==> config.mk <==
export PLATFORM = ihp-sg13g2
export DESIGN_NAME = instruction_fetch
export DESIGN_NICKNAME = d
export VERILOG_FILES = /design/src/rtl/instruction_fetch_pkg.sv /design/src/rtl/instruction_fetch_skid_buffer.sv /design/src/rtl/instruction_fetch.sv
export SDC_FILE = /design/constraint.sdc
export NUM_CORES = 1
export LEC_CHECK = 0
export ABC_CLOCK_PERIOD_IN_PS = 7900
export BUFFER_PORTS_ARGS = -buffer_cell sg13g2_buf_2
export CAP_MARGIN = 20
export CORE_ASPECT_RATIO = 1.5
export CORE_MARGIN = 20
export CORE_UTILIZATION = 35
export DETAILED_ROUTE_END_ITERATION = 8
export GPL_ROUTABILITY_DRIVEN = 0
export GPL_TIMING_DRIVEN = 0
export PLACE_DENSITY = 0.53
export RECOVER_POWER = 100
export SLEW_MARGIN = 0
export SYNTH_ARGS = -nofsm -noshare
export SYNTH_HDL_FRONTEND = slang
export SYNTH_SLANG_ARGS = --single-unit
==> constraint.sdc <==
create_clock -name clk -period 7.9 [get_ports clk]
set_clock_uncertainty 0.05 [all_clocks]
set_input_delay 1.185 -clock clk [delete_from_list [all_inputs] [get_ports clk]]
set_output_delay 1.185 -clock clk [all_outputs]
set_load 0.05 [all_outputs]
==> src/rtl/instruction_fetch_pkg.sv <==
// instruction_fetch_pkg
// Shared definitions for the fetch stage: default reset vector, the NOP
// encoding shown on the outputs out of reset, and the fetch FSM encodings.
package instruction_fetch_pkg;

  localparam logic [31:0] IF_RESET_VECTOR = 32'h0000_0000;
  localparam logic [31:0] IF_NOP          = 32'h0000_0013;

  typedef enum logic [1:0] {
    S_BOOT = 2'd0,
    S_RUN  = 2'd1,
    S_HALT = 2'd2
  } if_state_t;

endpackage

==> src/rtl/instruction_fetch_skid_buffer.sv <==
// fetch_skid_buffer
// Two-entry {instr, pc} FIFO between the instruction memory response and
// decode. Entry 0 is always the head. Flush empties the buffer and takes
// priority over push; a pop in the same cycle as a flush is harmless.
// Ports:
//   clk, reset          clock, async active-high reset
//   push, pushInstr/Pc  write a returned instruction with its PC
//   pop                 head entry consumed this cycle
//   flush               discard all entries
//   headInstr/headPc    head entry (NOP / 0 out of reset)
//   count               number of valid entries (0..2)
module fetch_skid_buffer
  import instruction_fetch_pkg::*;
#(
  parameter int DWIDTH = 32
) (
  input  logic              clk,
  input  logic              reset,
  input  logic              push,
  input  logic [DWIDTH-1:0] pushInstr,
  input  logic [DWIDTH-1:0] pushPc,
  input  logic              pop,
  input  logic              flush,
  output logic [DWIDTH-1:0] headInstr,
  output logic [DWIDTH-1:0] headPc,
  output logic [1:0]        count
);

  logic [DWIDTH-1:0] instr0, pc0, instr1, pc1;

  always_ff @(posedge clk or posedge reset) begin
    if (reset) begin
      count  <= 2'd0;
      instr0 <= DWIDTH'(IF_NOP);
      pc0    <= '0;
      instr1 <= DWIDTH'(IF_NOP);
      pc1    <= '0;
    end else if (flush) begin
      count <= 2'd0;
    end else begin
      if (pop && count == 2'd2) begin
        instr0 <= instr1;
        pc0    <= pc1;
      end
      if (push) begin
        // New data lands in whichever slot becomes the tail after the pop.
        if (count == 2'd0 || (count == 2'd1 && pop)) begin
          instr0 <= pushInstr;
          pc0    <= pushPc;
        end else begin
          instr1 <= pushInstr;
          pc1    <= pushPc;
        end
      end
      count <= count + {1'b0, push} - {1'b0, pop};
    end
  end

  assign headInstr = instr0;
  assign headPc    = pc0;

endmodule

==> src/rtl/instruction_fetch.sv <==
// instruction_fetch
// Owns the PC, drives the instruction memory word address, tracks the single
// synchronous read in flight and hands {instr, pc} pairs to decode through a
// 2-entry skid buffer. Redirects flush the buffer and squash the in-flight read.
// Optional feature macro: IF_PERF_CNT_EN adds perfFetched / perfFlushed.
// Ports:
//   clk, reset                 clock, async active-high reset
//   fetchEnable                allow new fetches
//   memAddr / memData          word address out, instruction back one cycle later
//   redirectValid/redirectPc   branch/jump target (byte address, low bits ignored)
//   outValid/outReady          handshake to decode
//   outInstr/outPc             head instruction and its byte address
//   perfFetched/perfFlushed    (IF_PERF_CNT_EN) transfer and discard counters
module instruction_fetch
  import instruction_fetch_pkg::*;
#(
  parameter int                DWIDTH       = 32,
  parameter logic [DWIDTH-1:0] RESET_VECTOR = DWIDTH'(IF_RESET_VECTOR)
) (
  input  logic              clk,
  input  logic              reset,
  input  logic              fetchEnable,
  output logic [DWIDTH-1:0] memAddr,
  input  logic [DWIDTH-1:0] memData,
  input  logic              redirectValid,
  input  logic [DWIDTH-1:0] redirectPc,
  output logic              outValid,
  input  logic              outReady,
  output logic [DWIDTH-1:0] outInstr,
  output logic [DWIDTH-1:0] outPc
`ifdef IF_PERF_CNT_EN
  ,
  output logic [31:0]       perfFetched,
  output logic [31:0]       perfFlushed
`endif
);

  if_state_t         state, nextState;
  logic [DWIDTH-1:0] pc, inflightPc, target, fetchPc;
  logic              inflight, issue, pop, push;
  logic [1:0]        bufCount;

  assign target = redirectPc & ~DWIDTH'(3);
  assign pop    = outValid && outReady;
  // A redirect squashes the read issued last cycle.
  assign push   = inflight && !redirectValid;

  always_ff @(posedge clk or posedge reset) begin
    if (reset) state <= S_BOOT;
    else       state <= nextState;
  end

  always_comb begin
    nextState = state;
    issue     = 1'b0;
    fetchPc   = redirectValid ? target : pc;
    case (state)
      S_BOOT: nextState = S_RUN;
      S_RUN: begin
        if (!fetchEnable)
          nextState = S_HALT;
        else if (redirectValid)
          issue = 1'b1;
        // Occupancy after this cycle's pop must leave room for the new read.
        else if (({1'b0, bufCount} + {2'b00, inflight} - {2'b00, pop}) < 3'd2)
          issue = 1'b1;
      end
      S_HALT: if (fetchEnable) nextState = S_RUN;
      default: nextState = S_BOOT;
    endcase
    memAddr = fetchPc >> 2;
  end

  always_ff @(posedge clk or posedge reset) begin
    if (reset) begin
      pc         <= RESET_VECTOR;
      inflight   <= 1'b0;
      inflightPc <= '0;
    end else if (issue) begin
      pc         <= fetchPc + DWIDTH'(4);
      inflight   <= 1'b1;
      inflightPc <= fetchPc;
    end else begin
      inflight <= 1'b0;
      if (redirectValid) pc <= target;
    end
  end

  fetch_skid_buffer #(.DWIDTH(DWIDTH)) u_skid (
    .clk       (clk),
    .reset     (reset),
    .push      (push),
    .pushInstr (memData),
    .pushPc    (inflightPc),
    .pop       (pop),
    .flush     (redirectValid),
    .headInstr (outInstr),
    .headPc    (outPc),
    .count     (bufCount)
  );

  assign outValid = (bufCount != 2'd0);

`ifdef IF_PERF_CNT_EN
  always_ff @(posedge clk or posedge reset) begin
    if (reset) begin
      perfFetched <= '0;
      perfFlushed <= '0;
    end else begin
      if (pop) perfFetched <= perfFetched + 32'd1;
      if (redirectValid) perfFlushed <= perfFlushed + 32'(bufCount) + 32'(inflight);
    end
  end
`else
  // Performance counters not built.
`endif

endmodule

# After elaboration in Yosys (flattened, before gate mapping)
# Cells that the tools add are included.
dict set report word_totals {
  reg_bits 197
  latchBits 0
  ram_bits 0
  romBits 0
  in_bits 69
  out_inout_bits 97
  wordCells 51
  memories 0
}
dict set report op_classes {
  add_sub_neg 5
  n_mul 0
  n_div 0
  n_lt_le_gt_ge 1
  n_eq_ne 6
  shift 0
  mux 17
  n_bitwise 2
  n_reduce_logical 11
}
# operator n
set ops {}
lappend ops {{two-way mux 32 bit} 8}
lappend ops {{adder 32 x 3 -> 32 bit (second input constant)} 1}
lappend ops {{two-way mux 2 bit} 3}
lappend ops {{case mux 2 bit (3 select lines)} 1}
lappend ops {{two-way mux 1 bit} 5}
lappend ops {{equality test 2 x 1 -> 1 bit (second input constant)} 2}
lappend ops {{equality test 2 bit (second input constant)} 2}
lappend ops {{logical AND 1 bit} 4}
lappend ops {{zero test 2 bit} 2}
lappend ops {{!= test 2 bit (second input constant)} 2}
lappend ops {{adder 2 x 1 -> 3 bit} 1}
lappend ops {{less-than comparator 3 x 2 -> 1 bit (second input constant)} 1}
lappend ops {{AND reduction 3 bit} 1}
lappend ops {{subtractor 3 x 1 -> 3 bit} 1}
lappend ops {{adder 2 x 1 -> 2 bit} 1}
lappend ops {{NOT 1 bit} 2}
lappend ops {{AND reduction 2 bit} 1}
lappend ops {{nonzero test 2 bit} 1}
lappend ops {{subtractor 2 x 1 -> 2 bit} 1}
lappend ops {{zero test 1 bit} 1}
lappend ops {{logical OR 1 bit} 1}

# Depth between registers and ports, before layout
# Gate-level depths: netlist of the first run.
dict set report logic_depth {
  ltp_word 9
  ltp_mapped 10
  mapped_depth_nobuf 6
}

# Hierarchy
# From an unflattened synthesis of the first run, not the netlist that was laid out.
dict set report hier_totals {
  cells_unflattened 853
  area_unflattened_um2 17665.0
}
# module n_inst cells_per_inst area_per_inst_um2 seq_area_each_um2
set modules_own_cells {}
lappend modules_own_cells {fetch_skid_buffer 1 531 11459.8 6368.5}
lappend modules_own_cells {instruction_fetch 1 322 6205.2 3282.2}

# Least setup slack after synthesis of the first run
# OpenSTA, ideal clock, no wires.
dict set report synth_timing {
  path_type {input port to output port}
  start {in redirectValid}
  end {out memAddr[14]}
  t_arrival_ps 2197
  required_ps 6665
  setup_slack_ps 4468
  path_stages 7
  path_buffers 6
  cell_sequence {buf_8 buf_16 buf_2 buf_2 buf_1 mux2_1 buf_1}
}
dict set report synth_between {
  elab_chain_cells 1
}
# element line
set synth_lines {}
lappend synth_lines {{start, declared} instruction_fetch.sv:25} ;# input logic redirectValid,
lappend synth_lines {{two-way mux 32 bit} --}
lappend synth_lines {{end, declared} instruction_fetch.sv:23} ;# output logic [DWIDTH-1:0] memAddr,
# Every way passes these cells.

# Worst setup path after layout of the first run
dict set report layout_timing {
  start {in redirectValid}
  end {out memAddr[0]}
}
# The elaborated chain is that of the path after synthesis.

==> reports/qor.yml, run 1 <==
global_route:
  grt_pass1_vias: 7363
  overflow: 0
  antenna_found_initial: 0
  track_usage_pct: 7.41
  grt_max_degree: 17
  grt_pass1_wl_um: 54100
drt:
  ant_nets: 0
  drt-metal2-wl_um: 19200
  remaining_drc_errors: 0
  first_pass_iters: 4
  routedWlPerCell_um: 32.0
  finalWirelength_um: 36000
  top_layer_used: "Metal4"
  route.metal4.wl_um: 875
  wl_metal3_um: 15900
  drtIter0Drc: 247
  vias: 6737
  vias_per_cell: 6.00
final_layout:
  diodes: 0
  drive_gt1_share_pct: 10.2
  areaGrowthSynthToFinish_pct: 20.5
  utilization_pct: 42.7
  layout_commonest_cell: "buf_1"
  layout_common_cells: "buf_1 (260), dfrbpq_1 (197), mux2_1 (109)"
  layout.nets: 1189
  fillers: 2826
  multi_input_area_um2: 5780
  regArea_um2: 9650
synth:
  synth_warnings: 1
  syn_avg_cell_area_um2: 19.7
  netlist_area_um2: 16200
  syn_inst: 826
  synth-seq-cells: 197
  ys_seq_area_share_pct: 59.4
  yosysUniqueCellTypes: 31
die:
  rows: 69
  taps: 0
  fp.dieW_um: 216
  die-height_um: 304
  start_util_pct: 35.4
  io_pins: 166
  core-area_um2: 45800
  dieArea_um2: 65600
outcome:
  status: "finished, violations left"
  violations: "fanout limit"
clock_tree:
  cts_htree_levels: 5
  ctsResizeCount: 0
  ctsHoldBuffers: 0
  clockRootBuffer: "buf_8"
  cts_tree: "built"
  cts_buffers: 49
  cts.clk_slew.worst_paths_ps: 30
  cts_buffer_depth: 3
  postCtsSetupRepairBufs: 0
  clk_latency_ps: 380
  clock-sinks: 197
power:
  seqPwrFrac_pct: 52.8
  p_sw_mw: 0.922
  comb_power_share_pct: 22.0
  ir_worst_vdd_v: 0.00183
  p_per_area_nw_per_um2: 185
  p_leak_nw: 1740
  clockPowerShare_pct: 25.1
  cell_internal_pwr_mw: 2.70
  switching_share_pct: 25.5
timing:
  finalCriticalPeriod_ps: 5330
  finalSetupViolCount: 0
  drv_fanout: 1
  fmax_mhz: 188
  fin_crit_sh_pct: 67.5
  tns_ps: 0
  timing.slew.headroom_pct: 86.0
  slew_violations: 0
  rsz0062_at_grt: "no"
  worst_pin_slew_ps: 352
  hold_viol: 0
setup_path:
  cp_data_required_time_ps: 6660
  path_buf_inv: 12
  cp-end-kind: "output pin"
  critPathMaxFanout: 8
  worstSetupStartpointType: "input pin"
  crit_slowest_cell: "dlygate4sd3_1"
  critPathKind: "in -> out"
  critical-path-max-stage-delay_ps: 520
  critPathTopFamily: "buffers and inverters"
  crit_arrival_ps: 4090
  cp_cell_sequence: "buf_1 -> buf_1 -> dlygate4sd3_1 -> buf_1 -> buf_1 -> buf_1 -> buf_1 -> buf_1 -> buf_1 -> buf_1 -> mux2_1 -> buf_1 -> buf_1"
  cpMostUsedCell: "buf_1"
placed_design:
  dp_hpwl_um: 28100
  portBuffers: 160
flow_run:
  cap_violations: 0
worst_hold_path:
  hp-class: "reg -> reg"
## cell type report
class	instances	area share [%]
plain buffers	84	3.20
clock buffers	49	7.68
clock inverters	5	0.139
inverters	19	0.528
multi-input cells	525	29.5
flip-flops and latches	197	49.3
tie cells	2	0.0742
repair buffers	242	9.57
## cells in the mapped netlist
master,count,area [um^2]
and4_1,3,43.5
buf_16,1,45.4
nand4_1,6,65.3
xnor2_1,17,247
inv_1,19,103
nand2b_1,4,36.3
dfrbpq_1,197,9650
and2_1,10,90.7
nand2_1,81,588
buf_4,1,14.5
buf_2,7,63.5
a22oi_1,1,10.8
mux2_1,109,1980
or2_1,2,18.1
nor4_1,3,32.7
nor3_1,1,9.07
nor2_1,20,145
nand3_1,15,136
buf_1,74,537
xor2_1,8,116
a221oi_1,1,14.5
tielo,1,7.26
a21o_1,4,50.8
nand3b_1,2,25.4
nor4_2,1,21.8
a21oi_1,84,762
nor3_2,1,16.3
o21ai_1,80,726
buf_8,1,23.6
and3_1,2,25.4
nor2b_1,70,635
## worst paths after layout
kind | cells past startpoint | startpoint | endpoint | slack (ps)
setup / recovery | 13 | redirectValid | memAddr[0] | 2570
hold / removal | 1 | pc[1] | pc[1] | 230
min in group asynchronous | 4 | reset | u_skid.instr1[0] | 1380
hold reg to reg | 1 | pc[1] | pc[1] | 230
max in group asynchronous | 7 | reset | u_skid.headPc[15] | 5700
setup reg to reg | 11 | u_skid.count[1] | pc[29] | 5690
## power by group through the flow
stage / combinational, mW / sequential [mW] / clock (mW)
after floorplan: 0.387 / 2.13 / 0
after global placement: 0.826 / 1.95 / 0
after detailed placement: 0.848 / 1.93 / 0
after CTS: 0.852 / 1.92 / 0.927
after global routing: 0.870 / 1.94 / 0.970
final: 0.798 / 1.91 / 0.910
## state kept, by name (all words and copies together) (netlist names), 2 cells and up
register          cells
inflightPc           32
u_skid.pc1           32
pc                   32
u_skid.count          2
u_skid.headPc        32
u_skid.instr1        32
u_skid.headInstr     32
state                 2
## per-layer routing
layer | vias up | global-route usage [%]
Metal1 | 3536 | -
Metal2 | 3121 | 18.4
Metal3 | 80 | 11.7
Metal4 | 0 | 0.170
Metal5 | - | 0
## cells by family after synthesis
family	synth area share, %
other cells	0.0447
compound gates	9.63
simple gates	11.6
xor+xnor	2.23
mux	12.2
buf+inv	4.85
flops	59.4
## stage by stage
stage	area (um^2)	hold WS [ps]	std cells	power, mW	setup WS (ps)
floorplan	16200	206	827	2.52	3120
global placement	17700	215	987	2.78	1500
detailed placement	18300	216	1069	2.78	3010
CTS	19800	227	1123	3.70	2990
global route	19600	237	1123	3.78	2260
finish	19600	231	1123	3.62	2570
## worst register-to-register path, stage by stage (launching register included)
cell and delay, ps:
dfrbpq_1 170, buf_4 90, a21o_1 120, a221oi_1 140, buf_1 210, o21ai_1 80
buf_1 120, buf_1 190, nor4_1 360, buf_1 260, and4_1 210, xor2_1 90
Power figures use the tool's default switching activity.
==> run 2, diff against run 1 <==
--- a/config.mk
+++ b/config.mk
@@ -5,7 +5,7 @@
 export SDC_FILE = /design/constraint.sdc
 export NUM_CORES = 1
 export LEC_CHECK = 0
-export ABC_CLOCK_PERIOD_IN_PS = 7900
+export ABC_CLOCK_PERIOD_IN_PS = 4840
 export BUFFER_PORTS_ARGS = -buffer_cell sg13g2_buf_2
 export CAP_MARGIN = 20
 export CORE_ASPECT_RATIO = 1.5
@@ -14,7 +14,7 @@
 export DETAILED_ROUTE_END_ITERATION = 8
 export GPL_ROUTABILITY_DRIVEN = 0
 export GPL_TIMING_DRIVEN = 0
-export PLACE_DENSITY = 0.53
+export PLACE_DENSITY = 0.55
 export RECOVER_POWER = 100
 export SLEW_MARGIN = 0
 export SYNTH_ARGS = -nofsm -noshare
==> constraint.sdc (replaced) <==
create_clock -name clk -period 4.84 [get_ports clk]
set_clock_uncertainty 0.05 [all_clocks]
set_input_delay 0.726 -clock clk [delete_from_list [all_inputs] [get_ports clk]]
set_output_delay 0.726 -clock clk [all_outputs]
set_load 0.05 [all_outputs]
==> reports/qor.yml, run 2 (same netlist as run 1, synthesis figures left out) <==
setup_path:
  r2r_slack_ps: 2500  # -3190 ps
  crit_slowest_cell: "buf_1"
  cp-end-kind: "output pin"
  critPathTopFamily: "buffers and inverters"
  cp_data_required_time_ps: 4060  # -2600 ps
  cp_cell_sequence: "buf_1 -> buf_1 -> buf_16 -> buf_1 -> buf_1 -> buf_1 -> buf_1 -> buf_1 -> buf_1 -> buf_1 -> mux2_1 -> buf_1 -> buf_1"
  crit_arrival_ps: 3300  # -790 ps
  reg2reg_depth: 11  # unchanged
  r2r-end: "pc[29]"
  worstSetupStartpoint: "redirectValid"
  worstSetupStartpointType: "input pin"
  critPathKind: "in -> out"
  cpMostUsedCell: "buf_1"
  r2r_start: "u_skid.count[1]"
  path_buf_inv: 12  # unchanged
  critical-path-max-stage-delay_ps: 290  # -230 ps
  critPathMaxFanout: 8  # unchanged
final_layout:
  drive_gt1_share_pct: 10.2  # +0.098 points
  diodes: 0  # unchanged
  utilization_pct: 42.8  # +0.048 points
  layout.nets: 1188  # -0.084%
  fillers: 2806  # -0.71%
  final_area_um2: 19600  # +0.11%
  layout_commonest_cell: "buf_1"
  layout_common_cells: "buf_1 (259), dfrbpq_1 (197), mux2_1 (109)"
  areaGrowthSynthToFinish_pct: 20.7
  final_cells: 1122  # -0.089%
worst_hold_path:
  min_to: "pc[0]"
  hp-class: "reg -> reg"
  whs_path_depth: 1  # unchanged
  min_from: "pc[0]"
power:
  p_per_area_nw_per_um2: 302  # +63%
  p_leak_nw: 1750  # about the same
  switching_share_pct: 25.6  # +0.13 points
  p_sw_mw: 1.52  # +64%
  seqPwrFrac_pct: 52.8  # about the same
  ir_worst_vdd_v: 0.00269  # +47%
  power_mw: 5.92  # +63%
  clockPowerShare_pct: 25.1  # about the same
  comb_power_share_pct: 22.1  # about the same
  cell_internal_pwr_mw: 4.40  # +63%
clock_tree:
  clk_latency_ps: 370  # about the same
  ctsHoldBuffers: 0  # unchanged
  cts_htree_levels: 5  # unchanged
  clock-sinks: 197  # unchanged
  cts_buffer_depth: 3  # unchanged
  cts_buffers: 49  # unchanged
  postCtsSetupRepairBufs: 0  # unchanged
  clockRootBuffer: "buf_8"
  ctsResizeCount: 0  # unchanged
  cts_tree: "built"
  cts.clk_slew.worst_paths_ps: 30  # about the same
timing:
  tns_ps: 0  # unchanged
  fin_crit_sh_pct: 84.2
  hold_slack_ps: 225  # -5.07 ps
  worst_pin_slew_ps: 475  # +123 ps
  hold_viol: 0  # unchanged
  finalSetupViolCount: 0  # unchanged
  timing.slew.headroom_pct: 81.0  # -4.9 points
  fmax_mhz: 245
  setup_ws_ps: 766  # -1810 ps
  slew_violations: 0  # unchanged
  finalCriticalPeriod_ps: 4070
  drv_fanout: 1  # unchanged
  rsz0062_at_grt: "no"
die:
  start_util_pct: 35.4  # unchanged
  taps: 0  # unchanged
  fp.dieW_um: 216  # unchanged
  rows: 69  # unchanged
  core-area_um2: 45800  # unchanged
  die-height_um: 304  # unchanged
  io_pins: 166  # unchanged
  dieArea_um2: 65600  # unchanged
drt:
  vias: 6704  # -0.49%
  first_pass_iters: 4  # unchanged
  vias_per_cell: 5.98  # -0.40%
  remaining_drc_errors: 0  # unchanged
  finalWirelength_um: 36200  # +0.53%
  routedWlPerCell_um: 32.2  # +0.62%
  drtIter0Drc: 269  # +8.9%
  ant_nets: 0  # unchanged
placed_design:
  placed_area_um2: 18300  # about the same
  dp_hpwl_um: 28200  # +0.27%
  portBuffers: 160  # unchanged
  placed_cells_incl_taps: 1068  # -0.094%
  pre_cts_slack_ps: 871  # -2130 ps
global_route:
  grt_pass1_wl_um: 53900  # -0.32%
  track_usage_pct: 7.38  # -0.031 points
  grt_max_degree: 17  # unchanged
  grt_pass1_vias: 7370  # +0.095%
  antenna_found_initial: 0  # unchanged
  overflow: 0  # unchanged
flow_run:
  cap_violations: 0  # unchanged
outcome:
  violations: "fanout limit"
  status: "finished, violations left"
## run 2: changes by cell type in the layout (fill, tap and decap cells not counted)
cell           before  now
dlygate4sd3_1       1    0
buf_16             16   17
buf_1             260  259
## run 2: per-layer routing
layer	wire length [um]	vias up	global-route usage [%]
Metal5	0	-	0
Metal2	19800	3117	18.4
Metal4	396	0	0
Metal1	-	3540	-
Metal3	16000	47	11.7
## run 2: how the worst max path moves through the flow
stage / slack, ps / depth (start not counted) / endpoint
2_1_floorplan: 520 / 1 / inflight
3_3_place_gp: -1040 / 2 / pc[27]
3_5_place_dp: 870 / 13 / memAddr[0]
4_1_cts: 860 / 13 / memAddr[0]
5_1_grt: 480 / 13 / memAddr[0]
6_report: 770 / 13 / memAddr[0]
## run 2: cell type report
type                            instances  area (um^2)  area share, %
Sequential cell                       197         9650           49.3
Multi-Input combinational cell        525         5780           29.5
Timing Repair Buffer                  241         1870           9.52
Clock buffer                           49         1500           7.68
Buffer                                 84          655           3.34
Inverter                               19          103          0.528
Clock inverter                          5         27.2          0.139
Tie cell                                2         14.5         0.0741
## run 2: power groups by stage
stage	logic (mW)	clock network, mW	registers, mW
floorplan	0.631	0	3.48
global placement	1.35	0	3.18
detailed placement	1.39	0	3.15
CTS	1.39	1.51	3.13
global route	1.43	1.58	3.17
finish	1.31	1.49	3.12
==> run 3, diff against run 2 <==
--- a/config.mk
+++ b/config.mk
@@ -5,7 +5,7 @@
 export SDC_FILE = /design/constraint.sdc
 export NUM_CORES = 1
 export LEC_CHECK = 0
-export ABC_CLOCK_PERIOD_IN_PS = 4840
+export ABC_CLOCK_PERIOD_IN_PS = 4200
 export BUFFER_PORTS_ARGS = -buffer_cell sg13g2_buf_2
 export CAP_MARGIN = 20
 export CORE_ASPECT_RATIO = 1.5
@@ -14,7 +14,7 @@
 export DETAILED_ROUTE_END_ITERATION = 8
 export GPL_ROUTABILITY_DRIVEN = 0
 export GPL_TIMING_DRIVEN = 0
-export PLACE_DENSITY = 0.55
+export PLACE_DENSITY = 0.53
 export RECOVER_POWER = 100
 export SLEW_MARGIN = 0
 export SYNTH_ARGS = -nofsm -noshare
==> constraint.sdc (replaced) <==
create_clock -name clk -period 4.2 [get_ports clk]
set_clock_uncertainty 0.05 [all_clocks]
set_input_delay 0.63 -clock clk [delete_from_list [all_inputs] [get_ports clk]]
set_output_delay 0.63 -clock clk [all_outputs]
set_load 0.05 [all_outputs]
==> reports/qor.yml, run 3 (same netlist as run 1, synthesis figures left out) <==
clock_tree:
  cts.clk_slew.worst_paths_ps: 30  # about the same
  cts_buffer_depth: 3  # unchanged
  ctsHoldBuffers: 0  # unchanged
  clock-sinks: 197  # unchanged
  postCtsSetupRepairBufs: 0  # unchanged
  cts_htree_levels: 5  # unchanged
  cts_tree: "built"
  clk_latency_ps: 380  # about the same
  ctsResizeCount: 0  # unchanged
  clockRootBuffer: "buf_8"
  cts_buffers: 49  # unchanged
power:
  clockPowerShare_pct: 25.2  # about the same
  seqPwrFrac_pct: 52.8  # about the same
  p_per_area_nw_per_um2: 348  # +15%
  comb_power_share_pct: 22.0  # about the same
  ir_worst_vdd_v: 0.00734  # +170%
  switching_share_pct: 25.6  # +0.033 points
  p_sw_mw: 1.75  # +15%
  p_leak_nw: 1750  # +0.33%
  cell_internal_pwr_mw: 5.07  # +15%
timing:
  fmax_mhz: 257
  fin_crit_sh_pct: 92.7
  slew_violations: 0  # unchanged
  hold_viol: 0  # unchanged
  setup_ws_ps: 308  # -458 ps
  finalCriticalPeriod_ps: 3890
  rsz0062_at_grt: "no"
  worst_pin_slew_ps: 363  # -112 ps
  timing.slew.headroom_pct: 85.5  # +4.5 points
  tns_ps: 0  # unchanged
  drv_fanout: 1  # unchanged
  finalSetupViolCount: 0  # unchanged
final_layout:
  final_area_um2: 19600  # about the same
  layout_common_cells: "buf_1 (255), dfrbpq_1 (197), mux2_1 (109)"
  regArea_um2: 9650  # unchanged
  fillers: 2788  # -0.64%
  areaGrowthSynthToFinish_pct: 20.7  # about the same
  layout_commonest_cell: "buf_1"
  multi_input_area_um2: 5780  # unchanged
  layout.nets: 1188  # unchanged
  diodes: 0  # unchanged
  drive_gt1_share_pct: 10.6  # +0.36 points
drt:
  drtIter0Drc: 279  # +3.7%
  drt-metal2-wl_um: 19500  # -1.5%
  remaining_drc_errors: 0  # unchanged
  wl_metal3_um: 16500  # +3.0%
  ant_nets: 0  # unchanged
  routedWlPerCell_um: 32.5  # +0.70%
  vias: 6694  # -0.15%
  vias_per_cell: 5.97  # -0.15%
  finalWirelength_um: 36400  # +0.70%
  first_pass_iters: 4  # unchanged
  route.metal4.wl_um: 463  # +17%
die:
  taps: 0  # unchanged
  start_util_pct: 35.4  # unchanged
  dieArea_um2: 65600  # unchanged
  die-height_um: 304  # unchanged
  fp.dieW_um: 216  # unchanged
  core-area_um2: 45800  # unchanged
  io_pins: 166  # unchanged
  rows: 69  # unchanged
global_route:
  track_usage_pct: 7.38  # about the same
  antenna_found_initial: 0  # unchanged
  grt_pass1_wl_um: 53800  # -0.23%
  grt_max_degree: 17  # unchanged
  grt_pass1_vias: 7262  # -1.5%
  overflow: 0  # unchanged
worst_hold_path:
  hp-class: "reg -> reg"
placed_design:
  pre_cts_slack_ps: 395  # -476 ps
  portBuffers: 160  # unchanged
  placed_area_um2: 18300  # about the same
  dp_hpwl_um: 28200  # about the same
setup_path:
  critPathMaxFanout: 8  # unchanged
  worstSetupStartpointType: "input pin"
  critPathKind: "in -> out"
  cp_data_required_time_ps: 3520  # -540 ps
  crit_arrival_ps: 3210  # -90 ps
  cp-end-kind: "output pin"
outcome:
  status: "finished, violations left"
  violations: "fanout limit"
flow_run:
  cap_violations: 0  # unchanged
-- run 3: changes by cell type in the layout (fill, tap and decap cells not counted) --
cell	delta
buf_2	+4
buf_1	-4
-- run 3: critical path, stage by stage --
cell,delay (ps)
buf_1,100
buf_1,290
buf_16,150
buf_1,200
buf_2,170
buf_1,210
buf_1,150
buf_1,270
buf_1,200
buf_1,290
mux2_1,270
buf_1,90
buf_1,180
-- run 3: stage by stage --
stage          total power, mW  util [%]  instances  hold WS [ps]
6_report                  6.83      42.8       1122           223
3_5_place_dp              5.23      39.9       1068           216
5_1_grt                   7.12      42.8       1122           235
4_1_cts                   6.97      43.3       1122           224
3_3_place_gp              5.19      38.6        987           217
2_1_floorplan             4.71         -        827           206
-- run 3: path summary, 6_finish.rpt --
kind / depth (start not counted) / slack (ps) / startpoint / to
max: 13 / 310 / redirectValid / memAddr[14]
min: 1 / 220 / pc[1] / pc[1]
max reg2reg: 11 / 1960 / u_skid.count[1] / pc[29]
min reg2reg: 1 / 220 / pc[1] / pc[1]
max in group asynchronous: 6 / 2630 / reset / u_skid.headPc[18]
min in group asynchronous: 4 / 770 / reset / pc[29]
-- run 3: routing by layer --
layer | part of all wire (%) | vias up | global-route usage, %
Metal5 | 0.019 | - | 0
Metal4 | 1.3 | 2 | 0
Metal3 | 45 | 67 | 11.9
Metal2 | 53 | 3091 | 18.1
Metal1 | - | 3534 | -
-- run 3: power groups by stage --
stage	Clock [mW]	Combinational [mW]	Sequential (mW)
floorplan	0	0.728	3.99
global placement	0	1.55	3.64
detailed placement	0	1.60	3.63
CTS	1.75	1.60	3.61
global route	1.83	1.64	3.65
finish	1.72	1.50	3.60
-- run 3: cell type report --
cell class / instances / share of cell area [%]
timing repair buffer: 241 / 9.54
tie: 2 / 0.0740
buffer: 84 / 3.35
clock buffer: 49 / 7.67
clock inverter: 5 / 0.139
inverter: 19 / 0.528
sequential: 197 / 49.2
multi-input combinational: 525 / 29.5
